### src/rtl/board_pkg.sv
// Shared constants and types for the board RAM, VGA geometry and arbiter.
package board_pkg;

  // Board geometry in cells; cells are (1 << CELL_SHIFT) pixels square.
  localparam int unsigned CELL_SHIFT = 4;
  localparam int unsigned GRID_W     = 40;
  localparam int unsigned GRID_H     = 30;

  // 640x480 VGA timing, counted in pixel clocks and lines.
  localparam int unsigned H_VISIBLE  = 640;
  localparam int unsigned V_VISIBLE  = 480;
  localparam int unsigned H_TOTAL    = 800;
  localparam int unsigned V_TOTAL    = 525;

  // Width of the beam position inputs.
  localparam int unsigned POS_W      = 10;

  // Cell contents as stored in the board RAM.
  typedef enum logic [1:0] {
    CELL_EMPTY = 2'd0,
    CELL_SNAKE = 2'd1,
    CELL_FOOD  = 2'd2,
    CELL_WALL  = 2'd3
  } cell_e;

  // Game-port arbiter states.
  typedef enum logic [0:0] {
    StIdle = 1'b0,
    StAck  = 1'b1
  } arb_state_e;

endpackage

### src/rtl/board_fetch_sched.sv
// Decides, from the beam position alone, whether this cycle is a video fetch
// slot and which board cell that fetch reads.
module board_fetch_sched #(
  parameter int unsigned CELL_SHIFT = 4,
  parameter int unsigned GRID_W     = 40,
  parameter int unsigned GRID_H     = 30,
  parameter int unsigned ROW_W      = 5,
  parameter int unsigned COL_W      = 6
) (
  input  logic [9:0]       pos_x,
  input  logic [9:0]       pos_y,
  output logic             fetch_slot,
  output logic [ROW_W-1:0] fetch_row,
  output logic [COL_W-1:0] fetch_col
);
  import board_pkg::*;

  localparam logic [9:0]  VVisible  = 10'(V_VISIBLE);
  localparam logic [9:0]  VLastVis  = 10'(V_VISIBLE - 1);
  localparam logic [9:0]  VLast     = 10'(V_TOTAL - 1);
  localparam logic [9:0]  HWrapSlot = 10'(H_TOTAL - 2);
  localparam logic [10:0] ColLimit  = 11'(GRID_W);

  logic [10:0] next_col;
  logic [10:0] next_y;
  logic        slot_a;
  logic        slot_b;

  // Slot a: two pixels before a cell boundary inside a visible line fetch the
  // next cell. Slot b: near the end of a line fetch column 0 of the next line.
  always_comb begin
    next_col = {1'b0, pos_x >> CELL_SHIFT} + 11'd1;
    next_y   = {1'b0, pos_y} + 11'd1;

    slot_a = (pos_y < VVisible) &&
             (pos_x[CELL_SHIFT-1:0] == {{(CELL_SHIFT-1){1'b1}}, 1'b0}) &&
             (next_col < ColLimit);
    slot_b = (pos_x == HWrapSlot) && ((pos_y < VLastVis) || (pos_y == VLast));

    fetch_slot = slot_a | slot_b;
    fetch_col  = slot_a ? COL_W'(next_col) : '0;

    if (slot_a) begin
      fetch_row = ROW_W'(pos_y >> CELL_SHIFT);
    end else if (pos_y == VLast) begin
      fetch_row = '0;
    end else begin
      fetch_row = ROW_W'(next_y >> CELL_SHIFT);
    end
  end

endmodule

### src/rtl/board_mem_arbiter.sv
// Shares the single-port board RAM between video scan-out (which always wins)
// and the game engine's req/ack port; also produces the per-frame tick.
module board_mem_arbiter #(
  parameter int unsigned CELL_SHIFT = 4,
  parameter int unsigned GRID_W     = 40,
  parameter int unsigned GRID_H     = 30,
  parameter int unsigned ADDR_W     = 11,
  parameter int unsigned DATA_W     = 2
) (
  input  logic              clk,
  input  logic              reset,
  input  logic [9:0]        pos_x,
  input  logic [9:0]        pos_y,
  output logic [DATA_W-1:0] vid_cell,
  output logic              frame_tick,
  input  logic              game_req,
  input  logic              game_we,
  input  logic [ADDR_W-1:0] game_addr,
  input  logic [DATA_W-1:0] game_wdata,
  output logic              game_ack,
  output logic [DATA_W-1:0] game_rdata,
  output logic [ADDR_W-1:0] mem_addr,
  output logic              mem_we,
  output logic [DATA_W-1:0] mem_wdata,
  input  logic [DATA_W-1:0] mem_rdata
);
  import board_pkg::*;

  localparam int unsigned      ROW_W     = $clog2(GRID_H);
  localparam int unsigned      COL_W     = $clog2(GRID_W);
  localparam logic [ADDR_W-1:0] NumCells  = ADDR_W'(GRID_W * GRID_H);
  localparam logic [ADDR_W-1:0] RowStride = ADDR_W'(GRID_W);
  localparam logic [9:0]        VVisible  = 10'(V_VISIBLE);

  logic             fetch_slot;
  logic [ROW_W-1:0] fetch_row;
  logic [COL_W-1:0] fetch_col;
  logic [ADDR_W-1:0] video_addr;

  arb_state_e        state_q, state_d;
  logic              oor_q, oor_d;
  logic              fetch_q, fetch_d;
  logic [DATA_W-1:0] vid_cell_q, vid_cell_d;
  logic              grant;
  logic              game_oor;

  board_fetch_sched #(
    .CELL_SHIFT (CELL_SHIFT),
    .GRID_W     (GRID_W),
    .GRID_H     (GRID_H),
    .ROW_W      (ROW_W),
    .COL_W      (COL_W)
  ) u_fetch_sched (
    .pos_x      (pos_x),
    .pos_y      (pos_y),
    .fetch_slot (fetch_slot),
    .fetch_row  (fetch_row),
    .fetch_col  (fetch_col)
  );

  // Grant decision and next-state: the game port only gets the RAM on an idle,
  // non-fetch cycle; the cycle after any fetch slot latches the video data.
  always_comb begin
    // Constant multiply; for the 40-wide board this is row*32 + row*8.
    video_addr = ADDR_W'(fetch_row) * RowStride + ADDR_W'(fetch_col);
    game_oor   = (game_addr >= NumCells);
    grant      = !reset && (state_q == StIdle) && game_req && !fetch_slot;

    state_d    = state_q;
    oor_d      = oor_q;
    fetch_d    = fetch_slot;
    vid_cell_d = vid_cell_q;

    unique case (state_q)
      StIdle: begin
        if (grant) begin
          state_d = StAck;
          oor_d   = game_oor;
        end
      end
      StAck:   state_d = StIdle;
      default: state_d = StIdle;
    endcase

    if (fetch_q) begin
      vid_cell_d = mem_rdata;
    end
  end

  // Arbiter state, out-of-range flag, fetch pipeline and video cell register.
  always_ff @(posedge clk) begin
    if (reset) begin
      state_q    <= StIdle;
      oor_q      <= 1'b0;
      fetch_q    <= 1'b0;
      vid_cell_q <= '0;
    end else begin
      state_q    <= state_d;
      oor_q      <= oor_d;
      fetch_q    <= fetch_d;
      vid_cell_q <= vid_cell_d;
    end
  end

  // RAM port drive, game handshake and frame tick. Reset masks every output
  // in the same cycle so a pending ack is dropped rather than delivered late.
  always_comb begin
    mem_addr   = grant ? game_addr : video_addr;
    mem_we     = grant && game_we && !game_oor;
    mem_wdata  = game_wdata;
    game_ack   = !reset && (state_q == StAck);
    game_rdata = (game_ack && !oor_q) ? mem_rdata : '0;
    vid_cell   = reset ? '0 : vid_cell_q;
    frame_tick = !reset && (pos_x == '0) && (pos_y == VVisible);
  end

endmodule

### config.mk
export PLATFORM = asap7
export DESIGN_NAME = board_mem_arbiter
export DESIGN_NICKNAME = d
export VERILOG_FILES = /design/src/rtl/board_pkg.sv /design/src/rtl/board_fetch_sched.sv /design/src/rtl/board_mem_arbiter.sv
export SDC_FILE = /design/constraint.sdc
export NUM_CORES = 1
export LEC_CHECK = 0
export BUFFER_PORTS_ARGS = -buffer_cell BUFx2_ASAP7_75t_R
export CAP_MARGIN = 20
export CORE_ASPECT_RATIO = 1.75
export CORE_MARGIN = 1.2
export CORE_UTILIZATION = 30
export CORNER = WC
export DETAILED_ROUTE_END_ITERATION = 7
export SYNTH_ARGS = -nofsm -noshare
export SYNTH_HDL_FRONTEND = slang
export SYNTH_SLANG_ARGS = --single-unit
### constraint.sdc
# times in ps, capacitances in fF
create_clock -name clk -period 1230 [get_ports clk]
set_input_delay 246 -clock clk [delete_from_list [all_inputs] [get_ports clk]]
set_output_delay 246 -clock clk [all_outputs]
set_load 1 [all_outputs]
## Word-level counts from Yosys, hierarchy flattened

Cells that the tools add are included.

- Register bits after elaboration: 5
- Input bits: 39
- Logic and storage cells: 45
- Output and inout port bits: 20

- $lt $le $gt $ge: 4
- Reduce and logical (&&, ||, !) cells: 19
- Multiplexer cells: 8
- $add $sub $neg: 3
- Equal/unequal tests: 4
- Bitwise gates (word level): 2
- Multipliers: 1

Operators with widths:

| kind | number |
|---|---|
| 10-bit equality test, second input constant | 2 |
| 10-bit by 9-bit less-than comparator with 1-bit output, second input constant | 2 |
| 1-bit logical AND | 12 |
| 11-bit by 6-bit adder with 11-bit output | 1 |
| 11-bit greater-or-equal comparator, second input constant | 1 |
| 11-bit by 6-bit less-than comparator with 1-bit output, second input constant | 1 |
| 11-bit 2-to-1 mux | 1 |
| 10-bit by 9-bit equality test with 1-bit output, second input constant | 1 |
| 10-bit zero test | 1 |
| 5-bit 2-to-1 mux | 2 |
| 9-bit by 1-bit adder with 9-bit output, second input constant | 1 |
| 5-bit by 3-bit multiplier with 8-bit output, second input constant | 1 |
| 6-bit by 1-bit adder with 7-bit output, second input constant | 1 |
| 6-bit 2-to-1 mux | 1 |
| 4-bit equality test, second input constant | 1 |
| 1-bit zero test | 4 |
| 2-bit 2-to-1 mux | 2 |
| 1-bit case mux with 2 select lines | 1 |
| 2-bit AND reduction | 1 |
| 1-bit logical OR | 1 |
| 1-bit 2-to-1 mux | 1 |
| 1-bit inverter | 1 |
| 1-bit OR | 1 |

## Longest topological paths before layout

Gate-level depths: netlist (run 1).

- Depth after elaboration: 8
- Gate-level depth with buffers: 13
- Gate-level depth less buffers: 11

## Cells and area by module

From an unflattened synthesis (run 1), not the netlist that was laid out.

- Cell total of the unflattened synthesis: 153
- Area total of the unflattened synthesis: 16.811 sq um

By module, submodules not included:

| module | seq. area each (sq um) | area each (sq um) | instances | cells each |
|---|---|---|---|---|
| board_mem_arbiter | 1.458 | 11.081 | 1 | 99 |
| board_fetch_sched | 0.000 | 5.730 | 1 | 54 |

## Least setup slack after synthesis (run 1)

Ideal clock, no wire load.

- Path type: input -> output
- From: input pos_y[8]
- To: output mem_addr[9]
- Slack: 149.8 ps
- Cell stages on the path: 12
- Data required time: 984.0 ps
- Data arrival time: 834.2 ps
- Buffers on the path: 2
- Cell sequence: BUFx6f AND4x1 OR5x1 BUFx6f OA221x2 OR4x1 AND2x2 FAx1 XNOR2x2 NAND2x1 FAx1 AO21x1

- Cells in the longest elaborated chain, start to end: 7
- Elaborated cells between the ends (all ways): 17
- Classes of those cells: 2 x add/sub; 1 x mul; 2 x order compare; 1 x eq/ne; 4 x mux; 1 x bitwise; 6 x reduce/logical

Ends and longest elaborated chain:

| what | RTL line | text |
|---|---|---|
| start, declared | board_mem_arbiter.sv:13 | `input logic [9:0] pos_y,` |
| 10-bit by 9-bit less-than comparator with 1-bit output (tied with other cells) | board_fetch_sched.sv:35 | `slot_a = (pos_y < VVisible) &&` |
| 1-bit logical AND / 1-bit logical OR (equally long branches) | board_fetch_sched.sv:35, board_fetch_sched.sv:38 |  |
| 1-bit logical AND (on tied branches) | board_fetch_sched.sv:36, board_fetch_sched.sv:38 |  |
| 5-bit 2-to-1 mux / 1-bit OR (equally long branches) | board_fetch_sched.sv:43, board_fetch_sched.sv:40 |  |
| 5-bit by 3-bit multiplier with 8-bit output / 1-bit zero test (equally long branches) | board_mem_arbiter.sv:65, board_mem_arbiter.sv:67 |  |
| 11-bit by 6-bit adder with 11-bit output / 1-bit logical AND (equally long branches) | board_mem_arbiter.sv:65, board_mem_arbiter.sv:67 |  |
| 11-bit 2-to-1 mux (*) | board_mem_arbiter.sv:108 | `mem_addr = grant ? game_addr : video_addr;` |
| end, declared | board_mem_arbiter.sv:22 | `output logic [ADDR_W-1:0] mem_addr,` |

Mark *: on every way between the ends. The rest lies on a longest branch, timed or not.

## Final worst setup path (run 1)

- From: input pos_y[5]
- To: output mem_addr[9]

The elaborated chain is that of the path after synthesis.

==> run metrics, run 1 <==
ratio of cells with drive above 1 in the final layout=50.66%; Clk pin slew, worst setup/hold paths=18 ps; most frequent cells after synthesis=AND2x2 (17), INVx1 (15), NOR2x1 (15); Initial Utilization=30.72%; synth top area cells=XNOR2x2 (9.0%), AND2x2 (7.6%), DFFHQNx1 (7.5%), NOR2x1 (6.7%), AO21x1 (5.8%); RSZ-0062 raised after global routing=no; register area share after synthesis=7.452%; maximum VDD drop=0.1607 mV; DR WL M4=34 µm; HP Start=fetch_q$_SDFF_PP0_; CP Launch Point=pos_y[5]; pin count of the biggest net entering global routing=16; area of the multi-input gates=16.20 µm²; Total Routing Usage GR=5.263%; synth unique cells=32; postcts setup bufs=0; I/O Pins=59; Syn. warnings=1; via count=1717; status=finished clean; ANT cells=0; CTS Buf Count=3; post-synth top area share=9.016%; final cell count without fillers=307; Worst Path Required=984 ps; Via-to-Cell Ratio=5.593; hold-fix buffers at CTS=0; vias in the first global route=1818; Synth area leader=XNOR2x2; Skew-Pair Late Insertion Delay=51 ps; mapped cell area=19.57 µm²; first-pass GRT wire length=756 µm; register bit total from synthesis=5; CP Launch Type=input pin; relative slew slack=53.36%; Worst Hold Class=flip-flop to flip-flop; Site Rows=39; actual slew at the worst max-slew pin=149.2 ps; ys flop type=DFFHQNx1; drc violations=0; Die Area=111.2 µm²; Max Slew Vio Count=0; count leader, synth=AND2x2; CTS tree=done; Worst setup EP type=output pin; number of fillers in the final layout=374; Detailed Route WL=463 µm; DP Wirelength=425.8 µm; skew final=1.884 ps; setup TNS=0 ps; syn_nets=223; crit path kind=input pin to output pin; fin crit share=93.31%; Seq. cell area=1.458 µm²; clock buffer depth=2; PD cells=847.6 nW/µm²; Iteration-0 DRC Markers=25; mean area per synthesized cell=0.1087 µm²; H-Tree Depth=1; CTS root buffer=BUFx2; wl on M2=125 µm; M3 routed WL=268 µm; reg2reg start=state_q$_SDFF_PP0_; Setup-failing EPs final=0; post-CTS sizing=0; GP Congestion=0.5072; core area=63.69 µm²; Hold Fails Final Rpt=0; Layout area overhead=29.06%; Cells after Synth=180; CP Max Fanout=11; Post-DRT Antenna Nets=0; Die Height=13.08 µm; Static Leak=0.2751 µW; Placed Cells=303; critical path arrival=902 ps; fin crit period=1148 ps; Die W=8.504 µm; Wirelength per Cell=1.508 µm; Port Buffers=54; CTS Sinks=5; TritonRoute pass-1 iters=4; Layout Nets=273; grt ovf=0; Max Cap Viol=0; Achievable Freq=871.3 MHz; Synth async-reset ratio=0%
-- report_power, final --
group	internal (µW)	switching, µW	total [µW]	leakage [µW]
clock	2.53	1.42	3.95	0.00377
combinational	7.10	6.04	13.4	0.258
sequential	3.96	0.0797	4.05	0.0131
-- worst max-delay path: stages --
cell and delay, ps:
BUFx2 42, AND4x1 36, OR5x1 112, OA221x2 70, OR4x1 76, AND2x2 47, FAx1 46, XNOR2x2 72
NAND2x1 25, FAx1 60, AO21x1 37, BUFx2 30
-- registers in the layout (all words and copies together) (netlist names) --
signal,cells
fetch_q,1
oor_q,1
state_q,1
vid_cell_q,2
-- metal layers --
layer	vias to the layer above	global-route usage (%)	part of all wire, %
M1	720	-	-
M2	880	7.819	27
M3	78	13.28	58
M4	37	1.190	7.3
M5	2	2.768	7.6
M6	0	0.06017	0
M7	-	0	0
-- cells by family after synthesis --
kind of cell / count (synthesis) / synth area share (%)
AND/OR/NAND/NOR: 88 / 41.65
AO/OA/AOI/OAI: 37 / 23.77
buffers and inverters: 30 / 9.762
XOR/XNOR: 16 / 13.19
flip-flops: 5 / 7.452
adder cells (fa/ha/maj): 4 / 4.173
-- path summary, 6_finish.rpt --
path | depth (start not counted) | slack, ps | to
min | 1 | 116 | vid_cell_q[1]$_SDFFE_PP0P_
min reg2reg | 1 | 116 | vid_cell_q[1]$_SDFFE_PP0P_
max reg2reg | 3 | 951 | oor_q$_SDFFE_PP0P_
max | 12 | 82 | mem_addr[9]
-- final cells by class --
class                           instances  area share (%)
Clock buffer                            4           1.155
Multi-Input combinational cell        145           64.15
Sequential cell                         5           5.774
Tap cell                               78           9.007
Timing Repair Buffer                   60           17.32
Inverter                               15           2.598
-- cells in the final DEF, fill, tap and decap left out, types with 2 or more instances in the layout --
cell type   n
BUFx2      64
NAND2x1    13
FAx1        4
AO22x1      3
OR5x1       5
AND3x1     12
OA21x2      5
OR4x1      10
OA221x2     3
DFFHQNx1    5
OAI21x1     2
OR3x1       6
NOR2x1     15
OR2x2       4
OA211x2     5
AND4x1      4
AND2x2     17
AO21x1     13
XOR2x2      4
INVx1      15
XNOR2x2    11
-- per-stage QoR --
stage          power [µW]  cell area, µm²  hold WS, ps  setup WS [ps]  utilization [%]
2_1_floorplan       13.96           19.57        128.1          149.8                -
3_3_place_gp        17.66           24.96        118.3          85.26            39.19
3_5_place_dp        17.67           24.96        119.4          80.38            39.19
4_1_cts             21.59           25.25        116.3          79.39            39.65
5_1_grt             22.45           25.25        119.8          60.13            39.65
6_report            21.40           25.25        115.7          82.24            39.65
Power figures use the tool's default switching activity.
==> inputs of run 2 (changes only) <==
--- a/config.mk
+++ b/config.mk
@@ -12,6 +12,7 @@
 export CORE_UTILIZATION = 30
 export CORNER = WC
 export DETAILED_ROUTE_END_ITERATION = 7
+export MAX_ROUTING_LAYER = M5
 export SYNTH_ARGS = -nofsm -noshare
 export SYNTH_HDL_FRONTEND = slang
 export SYNTH_SLANG_ARGS = --single-unit
==> run 2 against run 1 <==
  * Clock skew is 0.11 ps lower
  * Sequential share of layout area stayed put
  * Sequential power hardly changed
  * Critical endpoint unchanged
==> run metrics, run 2 (synthesis gave the netlist of run 1 again) <==
Total Power=21.43 µW (+0.10%); Biggest register=vid_cell_q; most common cell after layout, fill and taps aside=BUFx2; crit path kind=input pin to output pin; Total Routing Usage GR=6.910% (+1.6 points); postcts setup bufs=0 (unchanged); grt ovf=0 (unchanged); worst reg-to-reg path cell count=3 (unchanged); Setup-failing EPs final=0 (unchanged); vias in the first global route=1832 (+0.77%); Stages on worst setup path=12 (unchanged); I/O Pins=59 (unchanged); TritonRoute pass-1 iters=2 (-2); Port Buffers=54 (unchanged); Max Cap Viol=0 (unchanged); Wirelength per Cell=1.528 µm (+1.3%); CP cell instances=BUFx2, AND4x1, OR5x1, OA221x2, OR4x1, AND2x2, FAx1, XNOR2x2, NAND2x1, FAx1, AO21x1, BUFx2; CP Launch Point=pos_y[5]; Layout Nets=273 (unchanged); first-pass GRT wire length=760 µm (+0.53%); critical path arrival=902 ps (about the same); Cell Area, Placed=24.96 µm² (unchanged); Initial Utilization=30.72% (unchanged); WHS Path Cells=1 (unchanged); family with the most delay on the worst path=simple AND/OR/NAND/NOR gates; HP Start=fetch_q$_SDFF_PP0_; max reg flops=2 (unchanged); Via-to-Cell Ratio=5.616 (+0.41%); Skew-Pair Late Insertion Delay=51 ps (about the same); Die Height=13.08 µm (unchanged); fin crit share=93.37% (about the same); actual slew at the worst max-slew pin=151.2 ps (+1.987 ps); Iteration-0 DRC Markers=28 (+12%); CP max stage delay=113 ps (about the same); most frequent cells in the layout=BUFx2 (64), AND2x2 (17), INVx1 (15), NOR2x1 (15); post-CTS sizing=0 (unchanged); CTS tree=done; worst slack, placed=80.61 ps (+0.2256 ps); M4 Track Usage GR=1.036% (-0.15 points); Detailed Route WL=469 µm (+1.3%); Finished Cell Area=25.25 µm² (unchanged); CP Max Fanout=11 (unchanged); relative slew slack=52.74% (-0.62 points); hold-fix buffers at CTS=0 (unchanged); ratio of cells with drive above 1 in the final layout=50.66% (unchanged); Die Area=111.2 µm² (unchanged); RSZ-0062 raised after global routing=no; M3 Track Usage GR=13.16% (-0.11 points); ANT cells=0 (unchanged); PD cells=848.4 nW/µm² (+0.10%); Max Slew Vio Count=0 (unchanged); Site Rows=39 (unchanged); Hold Fails Final Rpt=0 (unchanged); H-Tree Depth=1 (unchanged); via count=1724 (+0.41%); number of fillers in the final layout=389 (+4.0%); maximum VDD drop=0.1663 mV (+3.5%); setup TNS=0 ps (unchanged); Clk pin slew, worst setup/hold paths=18 ps (about the same); status=finished clean; GR peak layer=M3; Worst Path Required=984 ps (about the same); reg2reg start=state_q$_SDFF_PP0_; Die W=8.504 µm (unchanged); GP Congestion=0.5363 (+5.7%); CTS Sinks=5 (unchanged); final worst slack=81.60 ps (-0.6437 ps); Buf+Inv Stages, Crit Path=2 (unchanged); CP max-delay cell=OR5x1; CTS root buffer=BUFx2; drc violations=0 (unchanged); Layout area overhead=29.06% (unchanged); Static Leak=0.2751 µW (unchanged); Worst setup EP type=output pin; fin crit period=1148 ps (+0.6437 ps); DP Wirelength=431.7 µm (+1.4%); CTS Buf Count=3 (unchanged); skew final=1.773 ps (-0.1108 ps); CP Launch Type=input pin; Achievable Freq=870.8 MHz (about the same); clock buffer depth=2 (unchanged); grt M2 use=8.156% (+0.34 points); core area=63.69 µm² (unchanged); Worst Hold Class=flip-flop to flip-flop; Post-DRT Antenna Nets=0 (unchanged); pin count of the biggest net entering global routing=16 (unchanged)
## run 2: cell counts in the layout (fill, tap and decap cells not counted)
No cell type changed its count.
## run 2: cell type report
type,count,area [µm²],area share (%)
Sequential cell,5,1.458,5.774
Multi-Input combinational cell,145,16.20,64.15
Tap cell,78,2.274,9.007
Inverter,15,0.6561,2.598
Clock buffer,4,0.2916,1.155
Timing Repair Buffer,60,4.374,17.32
## run 2: worst paths after layout
kind / endpoint / slack, ps
worst min register to register: vid_cell_q[1]$_SDFFE_PP0P_ / 116
worst max register to register: oor_q$_SDFFE_PP0P_ / 949
worst min-delay path: vid_cell_q[1]$_SDFFE_PP0P_ / 116
worst max-delay path: mem_addr[9] / 82
## run 2: power by group
group | switching [µW] | leakage [µW] | internal [µW]
Clock | 1.43 | 0.00377 | 2.53
Sequential | 0.0785 | 0.0131 | 3.96
Combinational | 6.05 | 0.258 | 7.10
## run 2: per-layer routing
metal | routed length, µm | share of wire, %
M7 | 0 | 0
M6 | 0 | 0
M5 | 37 | 7.9
M4 | 27 | 5.8
M3 | 270 | 58
M2 | 132 | 28
## run 2: stage by stage
step                      cells  util [%]  hold WS [ps]
after floorplan             180         -         128.1
after global placement      303     39.19         118.3
after detailed placement    303     39.19         118.0
after CTS                   307     39.65         115.8
after global routing        307     39.65         121.0
final                       307     39.65         115.8
==> inputs of run 3 (changes only) <==
==> constraint.sdc (replaced) <==
# times in ps, capacitances in fF
create_clock -name clk -period 1230 [get_ports clk]
set_input_delay 246 -clock clk [delete_from_list [all_inputs] [get_ports clk]]
set_output_delay 246 -clock clk [all_outputs]
set_load 0.5 [all_outputs]
==> run 3 against run 2 <==
  * Clock skew is 0.075 ps higher
  * Via count increased by 2.2%
  * Combinational power about the same
  * Total power shrank 0.75%
  * Sequential cell count unchanged
  * Sequential power about the same
  * Largest cell class unchanged
==> run metrics, run 3 (synthesis gave the netlist of run 1 again) <==
status=finished clean; CTS root buffer=BUFx2; Buf+Inv Stages, Crit Path=2 (unchanged); Initial Utilization=30.72% (unchanged); Layout area overhead=29.06% (unchanged); most common cell after layout, fill and taps aside=BUFx2; Post-DRT Antenna Nets=0 (unchanged); grt ovf=0 (unchanged); I/O Pins=59 (unchanged); clock buffer depth=2 (unchanged); ANT cells=0 (unchanged); pin count of the biggest net entering global routing=16 (unchanged); Setup-failing EPs final=0 (unchanged); Max Cap Viol=0 (unchanged); Die Area=111.2 µm² (unchanged); via count=1762 (+2.2%); Max Slew Vio Count=0 (unchanged); Port Buffers=54 (unchanged); H-Tree Depth=1 (unchanged); maximum VDD drop=0.1564 mV (-5.9%); PD cells=842.1 nW/µm² (-0.75%); CP Launch Type=input pin; M4 Track Usage GR=0.9210% (-0.12 points); TritonRoute pass-1 iters=2 (unchanged); CTS tree=done; family with the most delay on the worst path=simple AND/OR/NAND/NOR gates; ratio of cells with drive above 1 in the final layout=50.66% (unchanged); M3 routed WL=278 µm (+3.0%); fin crit period=1150 ps (+1.123 ps); wl on M2=139 µm (+5.3%); Hold Fails Final Rpt=0 (unchanged); max reg flops=2 (unchanged); CP max stage delay=113 ps (about the same); CTS Buf Count=3 (unchanged); Die Height=13.08 µm (unchanged); CP max-delay cell=OR5x1; postcts setup bufs=0 (unchanged); DR WL M4=28 µm (+3.7%); core area=63.69 µm² (unchanged); drc violations=0 (unchanged); Worst setup EP type=output pin; crit path kind=input pin to output pin; Iteration-0 DRC Markers=20 (-29%); skew final=1.848 ps (+0.07481 ps); reg2reg start=state_q$_SDFF_PP0_; worst slack, placed=81.72 ps (+1.108 ps); first-pass GRT wire length=787 µm (+3.6%); Achievable Freq=869.9 MHz (about the same); Via-to-Cell Ratio=5.739 (+2.2%); Total Routing Usage GR=7.099% (+0.19 points); RSZ-0062 raised after global routing=no; vias in the first global route=1855 (+1.3%); GR peak layer=M3; critical path arrival=904 ps (about the same); post-CTS sizing=0 (unchanged); Biggest register=vid_cell_q; CTS Sinks=5 (unchanged); Worst Hold Class=flip-flop to flip-flop; relative slew slack=52.94% (+0.20 points); CP Launch Point=pos_y[5]; Clk pin slew, worst setup/hold paths=18 ps (about the same); M3 Track Usage GR=13.62% (+0.45 points); Die W=8.504 µm (unchanged); CP Max Fanout=11 (unchanged); setup TNS=0 ps (unchanged); grt M2 use=8.742% (+0.59 points); Detailed Route WL=479 µm (+2.1%); Static Leak=0.2751 µW (unchanged); final worst slack=80.47 ps (-1.123 ps); fin crit share=93.46% (about the same); Skew-Pair Late Insertion Delay=51 ps (about the same); HP Start=fetch_q$_SDFF_PP0_; GP Congestion=0.5373 (+0.19%); Wirelength per Cell=1.560 µm (+2.1%); Site Rows=39 (unchanged); Worst Path Required=984 ps (about the same); CP cell instances=BUFx2, AND4x1, OR5x1, OA221x2, OR4x1, AND2x2, FAx1, XNOR2x2, NAND2x1, FAx1, AO21x1, BUFx2; DP Wirelength=431 µm (-0.16%); hold-fix buffers at CTS=0 (unchanged); most frequent cells in the layout=BUFx2 (64), AND2x2 (17), INVx1 (15), NOR2x1 (15); Layout Nets=273 (unchanged); actual slew at the worst max-slew pin=150.6 ps (-0.6395 ps)
run 3: cell counts in the layout (fill, tap and decap cells not counted):
No cell type changed its count.
run 3: path summary, 6_finish.rpt:
check	slack (ps)	to	depth (start not counted)
hold / removal	115	vid_cell_q[1]$_SDFFE_PP0P_	1
setup / recovery	80	mem_addr[9]	12
hold reg to reg	115	vid_cell_q[1]$_SDFFE_PP0P_	1
setup reg to reg	950	oor_q$_SDFFE_PP0P_	3
run 3: where the power goes:
part / switching (µW) / total [µW] / internal [µW]
sequential: 0.0803 / 4.05 / 3.96
combinational: 5.89 / 13.2 / 7.09
clock: 1.44 / 3.97 / 2.53
total: 7.41 / 21.3 / 13.6
run 3: per-stage QoR:
step	cells	cell area (µm²)	utilization [%]	hold WS, ps	power, µW
after CTS	307	25.25	39.65	116.0	21.45
after floorplan	180	19.57	-	128.1	13.71
after global placement	303	24.96	39.19	118.2	17.43
after detailed placement	303	24.96	39.19	117.1	17.48
after global routing	307	25.25	39.65	120.4	22.27
final	307	25.25	39.65	115.4	21.27
run 3: area by class of cell:
type / instances / area, µm²
well taps: 78 / 2.274
multi-input cells: 145 / 16.20
flip-flops and latches: 5 / 1.458
repair buffers: 60 / 4.374
fillers: 368 / 38.43
clock buffers: 4 / 0.2916
inverters: 15 / 0.6561
run 3: per-layer routing:
metal	part of all wire [%]	vias up
M1	-	719
M2	29	919
M6	0	0
M7	0	-
M3	58	84
M5	6.7	0
M4	5.8	40
